[src/rtl/sauria_cfg_shadow.sv]
// Double-buffered configuration register set: words are staged into a shadow bank, then applied atomically once the engine is idle.
// Define SAURIA_CFG_READBACK_EN to add a registered readback port into the shadow bank.
module sauria_cfg_shadow #(
  parameter int N_REGS = 8,
  parameter int LAST_W = 32,
  localparam int AW = (N_REGS > 1) ? $clog2(N_REGS) : 1
) (
  input  logic                   i_clk,
  input  logic                   i_rst,
  input  logic [31:0]            i_cfg_wdata,
  input  logic                   i_cfg_wvalid,
  output logic                   o_cfg_wready,
  input  logic                   i_cfg_commit,
  input  logic                   i_eng_busy,
  output logic [N_REGS*32-1:0]   o_cfg_vector,
  output logic                   o_cfg_update,
  output logic                   o_cfg_pending,
  output logic                   o_cfg_err
`ifdef SAURIA_CFG_READBACK_EN
  ,
  input  logic [AW-1:0]          i_cfg_raddr,
  output logic [31:0]            o_cfg_rdata
`endif
);

  localparam logic [31:0] LAST_MASK = 32'hFFFF_FFFF >> (32 - LAST_W);
  localparam logic [AW-1:0] WCNT_LAST = AW'(N_REGS - 1);

  typedef enum logic [1:0] {
    LOAD  = 2'd0,
    FULL  = 2'd1,
    ARMED = 2'd2,
    XFER  = 2'd3
  } state_t;

  state_t state_reg, state_next;

  logic [AW-1:0]                wcnt_reg, wcnt_next;
  logic [N_REGS-1:0][31:0]      shadow_reg, shadow_next;
  logic [N_REGS-1:0][31:0]      active_reg;
  logic                         err_reg;

  logic wready;
  logic pending;
  logic update;
  logic wr_en;
  logic wr_last;

  assign wr_en   = i_cfg_wvalid & wready;
  assign wr_last = wr_en && (wcnt_reg == WCNT_LAST);

  // State register
  always_ff @(posedge i_clk or posedge i_rst) begin
    if (i_rst) begin
      state_reg <= LOAD;
    end else begin
      state_reg <= state_next;
    end
  end

  // Next-state logic
  always_comb begin
    state_next = state_reg;
    case (state_reg)
      LOAD:    if (wr_last)       state_next = FULL;
      FULL:    if (i_cfg_commit)  state_next = ARMED;
      ARMED:   if (!i_eng_busy)   state_next = XFER;
      // Busy re-asserting in the transfer cycle defers the copy so the
      // active set can never change under a running engine.
      XFER:    state_next = i_eng_busy ? ARMED : LOAD;
      default: state_next = LOAD;
    endcase
  end

  // Output logic
  always_comb begin
    wready  = 1'b0;
    pending = 1'b0;
    update  = 1'b0;
    case (state_reg)
      LOAD:    wready  = 1'b1;
      FULL:    pending = 1'b1;
      ARMED:   pending = 1'b1;
      XFER:    update  = !i_eng_busy;
      default: wready  = 1'b0;
    endcase
  end

  assign wcnt_next = wr_en ? (wr_last ? '0 : wcnt_reg + 1'b1) : wcnt_reg;

  genvar gi;
  generate
    for (gi = 0; gi < N_REGS; gi++) begin : g_word
      localparam logic [31:0] WORD_MASK = (gi == N_REGS - 1) ? LAST_MASK : 32'hFFFF_FFFF;
      assign shadow_next[gi] = (wr_en && (wcnt_reg == AW'(gi))) ? (i_cfg_wdata & WORD_MASK)
                                                                  : shadow_reg[gi];
    end
  endgenerate

  always_ff @(posedge i_clk or posedge i_rst) begin
    if (i_rst) begin
      wcnt_reg   <= '0;
      shadow_reg <= '0;
      active_reg <= '0;
      err_reg    <= 1'b0;
    end else begin
      wcnt_reg   <= wcnt_next;
      shadow_reg <= shadow_next;
      if (update) begin
        active_reg <= shadow_reg;
      end
      // A commit against an incomplete set is a sticky error.
      if (i_cfg_commit && (state_reg == LOAD)) begin
        err_reg <= 1'b1;
      end
    end
  end

  assign o_cfg_wready  = wready;
  assign o_cfg_pending = pending;
  assign o_cfg_update  = update;
  assign o_cfg_err     = err_reg;
  assign o_cfg_vector  = active_reg;

`ifdef SAURIA_CFG_READBACK_EN
  logic [31:0] rdata_reg;

  always_ff @(posedge i_clk or posedge i_rst) begin
    if (i_rst) begin
      rdata_reg <= '0;
    end else if ({{(32-AW){1'b0}}, i_cfg_raddr} < 32'(N_REGS)) begin
      rdata_reg <= shadow_reg[i_cfg_raddr];
    end else begin
      rdata_reg <= '0;
    end
  end

  assign o_cfg_rdata = rdata_reg;
`endif

endmodule
[config.mk]
export PLATFORM = ihp-sg13g2
export DESIGN_NAME = sauria_cfg_shadow
export DESIGN_NICKNAME = d
export VERILOG_FILES = /design/src/rtl/sauria_cfg_shadow.sv
export SDC_FILE = /design/constraint.sdc
export NUM_CORES = 1
export LEC_CHECK = 0
export BUFFER_PORTS_ARGS = -buffer_cell sg13g2_buf_4
export CAP_MARGIN = 20
export CORE_ASPECT_RATIO = 1.1
export CORE_MARGIN = 20
export CORE_UTILIZATION = 40
export DETAILED_ROUTE_END_ITERATION = 10
export HOLD_SLACK_MARGIN = 0.02
export PLACE_DENSITY = 0.75
export SKIP_CTS_REPAIR_TIMING = 1
export SYNTH_ARGS = -nofsm -noshare
export SYNTH_HDL_FRONTEND = slang
export SYNTH_SLANG_ARGS = --single-unit
[constraint.sdc]
create_clock -name i_clk -period 11.3 [get_ports i_clk]
set_input_delay 2.26 -clock i_clk [delete_from_list [all_inputs] [get_ports i_clk]]
set_output_delay 2.26 -clock i_clk [all_outputs]
set_load 0.02 [all_outputs]
==> out/metrics.yaml, run 1 <==
floorplan:
  num_rows: 82
  die_y_um: 355
  die_x_um: 327
  ioPinCount: 297
  dieArea_um2: 116000
  start_util: 0.407
  tap_cells: 0
  core-area_um2: 88700
global_route:
  metal2_usage: 0.160
  grt_pass1_vias: 12055
  grt_pass1_wl_um: 101000
  grt_max_degree: 17
  grt-ovfl-total: 0
  grt.busiest_layer: "Metal2"
  grt.metal3_usage: 0.147
  grt.metal4_usage: 0.000109
  grt_usage: 0.0767
  antenna_found_initial: 0
critical_path:
  rr_endpoint: "o_cfg_vector[120]"
  crit_cells: 5
  reg2reg_depth: 8
  cp_slowest_cell: "inv_1"
  slowest_delay_ps: 280
  reg2reg_from: "state_reg[1]"
  cpMostUsedCell: "buf_4"
  cpLargestDelayFamily: "buffers and inverters"
  cp_data_required_time_ps: 9040
  path_cells: "buf_4, nor2b_1, nand2_1, inv_1, buf_4"
  reg2reg_slack_ps: 9030
  cp-start-kind: "input pin"
  cp_num_buf_inv: 3
  end_kind: "primary output"
  critical_path_arrival_ps: 3100
  crit_fanout: 8
  crit_type: "in -> out"
logic_synthesis:
  syn_inst: 1157
  yosysUniqueCellTypes: 25
  avgSynthCellArea_um2: 31.2
  synthTopCellsByArea: "dfrbpq_1 70%, mux2_1 26%, buf_8 1.3%, buf_1 0.76%, buf_2 0.68%"
  synth_area_leader_cell: "dfrbpq_1"
  synthMuxAreaShare: 0.257
  synth_comb_area_leader: "multiplexers"
  synth_top_area_frac: 0.702
  synth_common_cells: "518 x dfrbpq_1, 512 x mux2_1, 38 x buf_1, 27 x buf_2, 20 x buf_8"
  yosysWarningCount: 1
  yosysSeqAreaShare: 0.702
  synth_xor_area_frac: 0.00161
  synth_most_common_cell: "dfrbpq_1"
  ys_seq_elements: 518
  syn_area_um2: 36100
  yosys_most_used_dff: "dfrbpq_1"
  syn_nets: 1194
  synth_compound_area_frac: 0.00110
  synthSimpleGateAreaFrac: 0.00658
timing:
  setup_viol: 0
  finalClockSkew_ps: 13.3
  tightest_slew_ps: 701
  fmax_ghz: 0.186
  drv_fanout: 1
  fin_crit_ps: 5360
  period_share: 0.475
  maxSlewHeadroom: 0.720
  whs_ps: 290
  hold_viol: 0
  finalSetupTns_ps: 0
  rsz0062_at_grt: "false"
  drv_slew: 0
placed_design:
  gp_congestion: 0.565
  place_area_um2: 40500
  portBuffers: 296
  hpwl_um: 51600
detailed_routing:
  metal3_length_um: 36700
  wirelength_um: 68600
  vias_per_cell: 6.45
  drc: 0
  ant_nets: 0
  wl_metal4_um: 351
  dr.pass1.iters: 4
  wl_per_cell_um: 42.4
  routed-via-count: 10425
  drtIter0Drc: 289
  wl_metal2_um: 31600
flow_run:
  drv_cap: 0
clock_network:
  htreeDepth: 4
  cts_tree: "built"
  clk_latency_ps: 330
  cts_root_buf: "buf_16"
  clkSlewWorstSetupHoldPaths_ps: 20
  cts_num_sinks: 518
  clock_tree.buffer_depth: 3
  cts_buffers: 82
power:
  powerDensity_nw_per_um2: 162
  pwr-share-comb: 0.205
  swShare: 0.207
  ir_worst_vdd_v: 0.00597
  fin_total_pwr_uw: 7290
  seqPwrFrac: 0.548
  leakagePower_uw: 3.19
  power_switching_uw: 1510
  p_clk_frac: 0.248
  p_int_uw: 5770
outcome:
  violations: "fanout limit"
  status: "finished, violations left"
cells_and_area:
  final_nets: 1640
  antenna_cells: 0
  seqCellArea_um2: 25400
  area.growth.synth_to_final_pct: 24.2
  multi_input_area_um2: 9630
  drive_gt1_frac: 0.247
  fin_util: 0.506
  stdcell_area_um2: 44900
  n_fill_cell: 4349
hold_path:
  hp-class: "reg -> reg"
  min_to: "o_cfg_err"
  worstHoldPathCells: 1
  worstHoldStart: "o_cfg_err"
[how the worst max path moves through the flow]
stage                     startpoint      endpoint  slack [ps]
after floorplan                i_rst     o_cfg_err         130
after global placement    i_eng_busy  o_cfg_update        5970
after detailed placement  i_eng_busy  o_cfg_update        5940
after CTS                 i_eng_busy  o_cfg_update        5940
after global routing      i_eng_busy  o_cfg_update        5880
final                     i_eng_busy  o_cfg_update        5940
[layout make-up]
cell class | instances | share of cell area
Clock buffer | 97 | 0.0980
Multi-Input combinational cell | 541 | 0.214
Inverter | 6 | 0.000728
Sequential cell | 518 | 0.565
Timing Repair Buffer | 454 | 0.121
Clock inverter | 1 | 0.000162
[kinds of logic (layout without fill, tap and decap cells)]
logic type	count (synthesis)	in the layout
DFF	518	518
AOI/OAI and AO/OA	4	4
muxes	512	512
buffers and inverters	98	558
and+or+nand+nor	21	21
xor gates and xnor gates	4	4
[layout by cell type, fill, tap and decap left out, drive strengths merged]
master    n
nor2b     2
inv       7
xor2      1
a21o      1
nand3b    2
nand2     3
nand4     1
or4       1
dfrbpq  518
nor2      4
buf     551
nor4      1
or2       1
xnor2     3
a21oi     1
nand3     1
or3       1
o21ai     2
mux2    512
nor3      4
[power by group through the flow]
| stage | clock (uW) | sequential [uW] | combinational, uW |
|---|---|---|---|
| 2_1_floorplan | 0 | 4170 | 690 |
| 3_3_place_gp | 0 | 4000 | 1480 |
| 3_5_place_dp | 0 | 4010 | 1510 |
| 4_1_cts | 1820 | 4000 | 1520 |
| 5_1_grt | 1880 | 4070 | 1590 |
| 6_report | 1810 | 3990 | 1490 |
[per-layer routing]
layer / vias up / part of all wire
Metal5: - / 0
Metal4: 0 / 0.0051
Metal3: 41 / 0.53
Metal2: 4977 / 0.46
Metal1: 5407 / -
[per-stage QoR]
step	std cells	setup slack [ps]
after global placement	1519	5970
after global routing	1617	5880
after CTS	1617	5940
final	1617	5940
after floorplan	1157	135
after detailed placement	1519	5940
Power figures use the tool's default switching activity.
==> run 2: changes to the inputs <==
Settings changed: ABC_AREA set to 1, PLACE_DENSITY 0.75 to 0.72.
Clock period 11.3 ns to 5.5 ns, I/O delays scaled along.
==> out/metrics.yaml, run 2 <==
cells_and_area:
  area.growth.synth_to_final_pct: 21.3
  drive_gt1_frac: 0.176  # -0.0716
  layout_commonest_cell: "dfrbpq_1"
  final_nets: 2304  # +40%
  mostFrequentLayoutCells: "518 x dfrbpq_1, 482 x nand2_1, 296 x buf_4, 277 x buf_1, 225 x mux2_1"
  antenna_cells: 0  # unchanged
timing:
  finalSetupTns_ps: 0  # unchanged
  whs_ps: 284  # -6.13 ps
  period_share: 0.558
  drv_slew: 0  # unchanged
  finalClockSkew_ps: 6.98  # -6.30 ps
  hold_viol: 0  # unchanged
  rsz0062_at_grt: "false"
  drv_fanout: 1  # unchanged
  fmax_ghz: 0.326
  setup_viol: 0  # unchanged
  maxSlewHeadroom: 0.844  # +0.123
  tightest_slew_ps: 392  # -309 ps
  fin_crit_ps: 3070
logic_synthesis:
  synth_common_cells: "518 x dfrbpq_1, 482 x nand2_1, 225 x mux2_1, 224 x nand4_1, 50 x buf_1"
  synth_area_leader_cell: "dfrbpq_1"
  yosys_most_used_dff: "dfrbpq_1"
  yosysWarningCount: 1  # unchanged
  synth_compound_area_frac: 0.0156  # +0.0145
  syn_inst: 1786  # +54%
  synthMuxAreaShare: 0.104  # -0.153
  syn_area_um2: 39100  # +8.2%
  syn_nets: 1823  # +53%
  synth_most_common_cell: "dfrbpq_1"
  synthSimpleGateAreaFrac: 0.162  # +0.156
  synthTopCellsByArea: "dfrbpq_1 65%, mux2_1 10%, nand2_1 9.0%, nand4_1 6.2%, buf_8 2.9%"
  ys_seq_elements: 518  # unchanged
  synth_comb_area_leader: "simple AND/OR/NAND/NOR gates"
  avgSynthCellArea_um2: 21.9  # -30%
  synth_top_area_frac: 0.649  # -0.0529
  yosysSeqAreaShare: 0.649  # -0.0529
  synth_xor_area_frac: 0.000743  # -0.000864
  yosysUniqueCellTypes: 22  # -12%
detailed_routing:
  dr.pass1.iters: 5  # +1
  drc: 0  # unchanged
  wirelength_um: 82600  # +20%
  wl_per_cell_um: 36.2  # -15%
  ant_nets: 0  # unchanged
  vias_per_cell: 6.43  # -0.33%
  routed-via-count: 14657  # +41%
  drtIter0Drc: 642  # +120%
power:
  ir_worst_vdd_v: 0.00651  # +9.0%
  powerDensity_nw_per_um2: 313  # +93%
  fin_total_pwr_uw: 14800  # +100%
  leakagePower_uw: 3.48  # +9.3%
clock_network:
  cts_buffers: 82  # unchanged
  cts_num_sinks: 518  # unchanged
  clock_tree.buffer_depth: 3  # unchanged
  cts_root_buf: "buf_16"
  clk_latency_ps: 330  # about the same
  htreeDepth: 4  # unchanged
  cts_tree: "built"
  clkSlewWorstSetupHoldPaths_ps: 20  # about the same
floorplan:
  dieArea_um2: 124000  # +7.2%
  ioPinCount: 297  # unchanged
  die_y_um: 368  # +3.5%
  core-area_um2: 96700  # +9.1%
  start_util: 0.404  # -0.00355
  tap_cells: 0  # unchanged
  num_rows: 86  # +4.9%
  die_x_um: 338  # +3.5%
placed_design:
  hpwl_um: 62600  # +21%
  gp_congestion: 0.535  # -5.3%
  portBuffers: 296  # unchanged
critical_path:
  cp-start-kind: "input pin"
  cp_data_required_time_ps: 5700  # -3340 ps
  end_kind: "flop"
  crit_type: "in -> reg"
  critical_path_arrival_ps: 3270  # +170 ps
  crit_fanout: 8  # unchanged
global_route:
  grt_pass1_vias: 15616  # +30%
  grt_max_degree: 17  # unchanged
  grt_pass1_wl_um: 122000  # +21%
  grt_usage: 0.0853  # +0.00863
  antenna_found_initial: 0  # unchanged
  grt-ovfl-total: 0  # unchanged
hold_path:
  hp-class: "reg -> reg"
flow_run:
  drv_cap: 0  # unchanged
outcome:
  status: "finished, violations left"
  violations: "fanout limit"
## run 2: path summary, 6_finish.rpt
kind | from | endpoint | slack (ps) | depth (start not counted)
min in group asynchronous | i_rst | shadow_reg[234] | 1150 | 3
max in group asynchronous | i_rst | o_cfg_vector[50] | 3050 | 8
worst max register to register | state_reg[1] | o_cfg_vector[2] | 3050 | 9
worst min-delay path | shadow_reg[185] | shadow_reg[185] | 280 | 2
worst max-delay path | i_eng_busy | o_cfg_vector[2] | 2430 | 11
worst min register to register | shadow_reg[185] | shadow_reg[185] | 280 | 2
## run 2: cell type report
cell class / instances / area [um^2]
Inverter: 41 / 230
Clock buffer: 97 / 4400
Sequential cell: 518 / 25400
Fill cell: 5180 / 49300
Clock inverter: 1 / 7.26
Multi-Input combinational cell: 1050 / 11100
Timing Repair Buffer: 574 / 6320
## run 2: cell families after synthesis
logic type | Yosys count
simple gates | 756
compound gates | 67
xor+xnor | 2
buf+inv | 218
flops | 518
mux | 225
## run 2: power breakdown
part           internal, uW  switching (uW)  total (uW)
logic                  1480            1660        3140
registers              7290             645        7930
clock network          2560            1180        3740
total                 11300            3490       14800
## run 2: per-stage QoR
step                instance area (um^2)  setup slack (ps)  utilization  std cells
detailed placement                 43000              2100        0.444       2183
finish                             47400              2430        0.490       2281
floorplan                          39100              1970            -       1786
global placement                   43000              2160        0.444       2183
CTS                                47400              2480        0.490       2281
global route                       47400              2280        0.490       2281
## run 2: worst max-delay path, stage by stage
cell     delay [ps]
buf_4            60
inv_1            50
nand3_1         130
buf_1           250
buf_1           250
buf_1           250
buf_1           240
buf_1           250
buf_1           240
buf_1           240
mux2_1          210
## run 2: per-layer routing
metal,track usage,wire [um],up-vias
Metal2,0.195,40800,6904
Metal1,-,-,7476
Metal3,0.145,39300,273
Metal5,0,9,-
Metal4,0.00530,2510,4
==> run 3: changes to the inputs <==
Settings changed: PLACE_DENSITY 0.72 to 0.74.
Clock period 5.5 ns to 2.8 ns, I/O delays scaled along.
==> out/metrics.yaml, run 3 (synthesis results as in run 2) <==
power:
  swShare: 0.236  # +0.000714
  p_int_uw: 22300  # +97%
  powerDensity_nw_per_um2: 612  # +96%
  p_clk_frac: 0.251  # about the same
  seqPwrFrac: 0.535  # about the same
  pwr-share-comb: 0.214  # +0.002
  leakagePower_uw: 3.48  # about the same
  ir_worst_vdd_v: 0.0111  # +71%
  power_switching_uw: 6880  # +97%
critical_path:
  cpMostUsedCell: "buf_1"
  path_cells: "buf_4, inv_1, nor3_2, buf_1, buf_1, buf_1, buf_1, buf_1, nand4_1, nand2_1"
  cp_slowest_cell: "buf_1"
  crit_fanout: 8  # unchanged
  cpLargestDelayFamily: "buffers and inverters"
  cp_data_required_time_ps: 3010  # -2690 ps
  cp_num_buf_inv: 7  # -2
  slowest_delay_ps: 260  # about the same
  end_kind: "flop"
  crit_type: "in -> reg"
  reg2reg_slack_ps: 1040  # -2010 ps
  cp-start-kind: "input pin"
  critical_path_arrival_ps: 2040  # -1230 ps
timing:
  drv_fanout: 1  # unchanged
  drv_slew: 0  # unchanged
  setup_viol: 0  # unchanged
  whs_ps: 282  # -2.04 ps
  finalClockSkew_ps: 13.6  # +6.59 ps
  maxSlewHeadroom: 0.829  # -0.0146
  fmax_ghz: 0.547
  period_share: 0.652
  finalSetupTns_ps: 0  # unchanged
  hold_viol: 0  # unchanged
  tightest_slew_ps: 429  # +36.7 ps
  fin_crit_ps: 1830
  rsz0062_at_grt: "false"
cells_and_area:
  drive_gt1_frac: 0.182  # +0.00602
  layout_commonest_cell: "dfrbpq_1"
  n_fill_cell: 5127  # -1.0%
  antenna_cells: 0  # unchanged
  final_nets: 2322  # +0.78%
  mostFrequentLayoutCells: "518 x dfrbpq_1, 482 x nand2_1, 301 x buf_4, 278 x buf_1, 225 x mux2_1"
  final_cells: 2299  # +0.79%
  area.growth.synth_to_final_pct: 21.9
global_route:
  grt_usage: 0.0869  # +0.00159
  antenna_found_initial: 0  # unchanged
  grt_max_degree: 17  # unchanged
  grt_pass1_vias: 15594  # -0.14%
  grt-ovfl-total: 0  # unchanged
  grt_pass1_wl_um: 123000  # +0.98%
outcome:
  status: "finished, violations left"
  violations: "fanout limit"
floorplan:
  die_y_um: 368  # unchanged
  start_util: 0.404  # unchanged
  num_rows: 86  # unchanged
  core-area_um2: 96700  # unchanged
  die_x_um: 338  # unchanged
  dieArea_um2: 124000  # unchanged
  ioPinCount: 297  # unchanged
  tap_cells: 0  # unchanged
clock_network:
  clk_latency_ps: 340  # about the same
  clock_tree.buffer_depth: 3  # unchanged
  cts_num_sinks: 518  # unchanged
  cts_tree: "built"
  htreeDepth: 4  # unchanged
  cts_buffers: 82  # unchanged
  clkSlewWorstSetupHoldPaths_ps: 20  # about the same
  cts_root_buf: "buf_16"
placed_design:
  gp_congestion: 0.540  # +0.90%
  hpwl_um: 64000  # +2.2%
  dp_cells: 2201  # +0.82%
  portBuffers: 296  # unchanged
detailed_routing:
  wirelength_um: 83700  # +1.4%
  wl_per_cell_um: 36.4  # +0.59%
  routed-via-count: 14945  # +2.0%
  dr.pass1.iters: 5  # unchanged
  drtIter0Drc: 784  # +22%
  drc: 0  # unchanged
  vias_per_cell: 6.50  # +1.2%
  ant_nets: 0  # unchanged
hold_path:
  hp-class: "reg -> reg"
flow_run:
  drv_cap: 0  # unchanged
run 3: area by class of cell:
class | count | area, um^2 | area share
Multi-Input combinational cell | 1050 | 11100 | 0.232
Clock inverter | 1 | 7.26 | 0.000152
Timing Repair Buffer | 592 | 6550 | 0.137
Inverter | 41 | 238 | 0.00499
Sequential cell | 518 | 25400 | 0.533
Clock buffer | 97 | 4400 | 0.0924
run 3: worst min-delay path: stages, from the launching register on:
cell and delay [ps]:
dfrbpq_1 170, nand2_1 40, nand2_1 40
run 3: power by group through the flow:
stage	registers (uW)	clock network, uW	logic (uW)
3_3_place_gp	15600	0	6090
2_1_floorplan	15900	0	3160
4_1_cts	15600	7360	6300
5_1_grt	15900	7620	6790
6_report	15600	7320	6240
3_5_place_dp	15700	0	6240
run 3: final timing paths:
| kind | from | end | cells past startpoint |
|---|---|---|---|
| setup / recovery | i_cfg_wvalid | shadow_reg[52] | 10 |
| hold / removal | shadow_reg[130] | shadow_reg[130] | 2 |
| setup reg to reg | state_reg[1] | shadow_reg[52] | 8 |
| hold reg to reg | shadow_reg[130] | shadow_reg[130] | 2 |
| max in group asynchronous | i_rst | shadow_reg[19] | 6 |
| min in group asynchronous | i_rst | shadow_reg[127] | 3 |
run 3: metrics by stage:
step                setup slack (ps)  cell area, um^2   util  power [uW]
finish                           973            47600  0.492       29200
global route                     819            47600  0.492       30300
CTS                              988            47600  0.492       29300
detailed placement               598            43200  0.447       21900
global placement                 664            43200  0.447       21700
floorplan                        894            39100      -       19000
run 3: layer usage:
metal	share of wire	wire (um)	track usage	up-vias
Metal4	0.030	2520	0.00248	2
Metal2	0.50	41800	0.203	7092
Metal3	0.47	39400	0.147	321
Metal5	0.00044	37	0	-
Metal1	-	-	-	7530
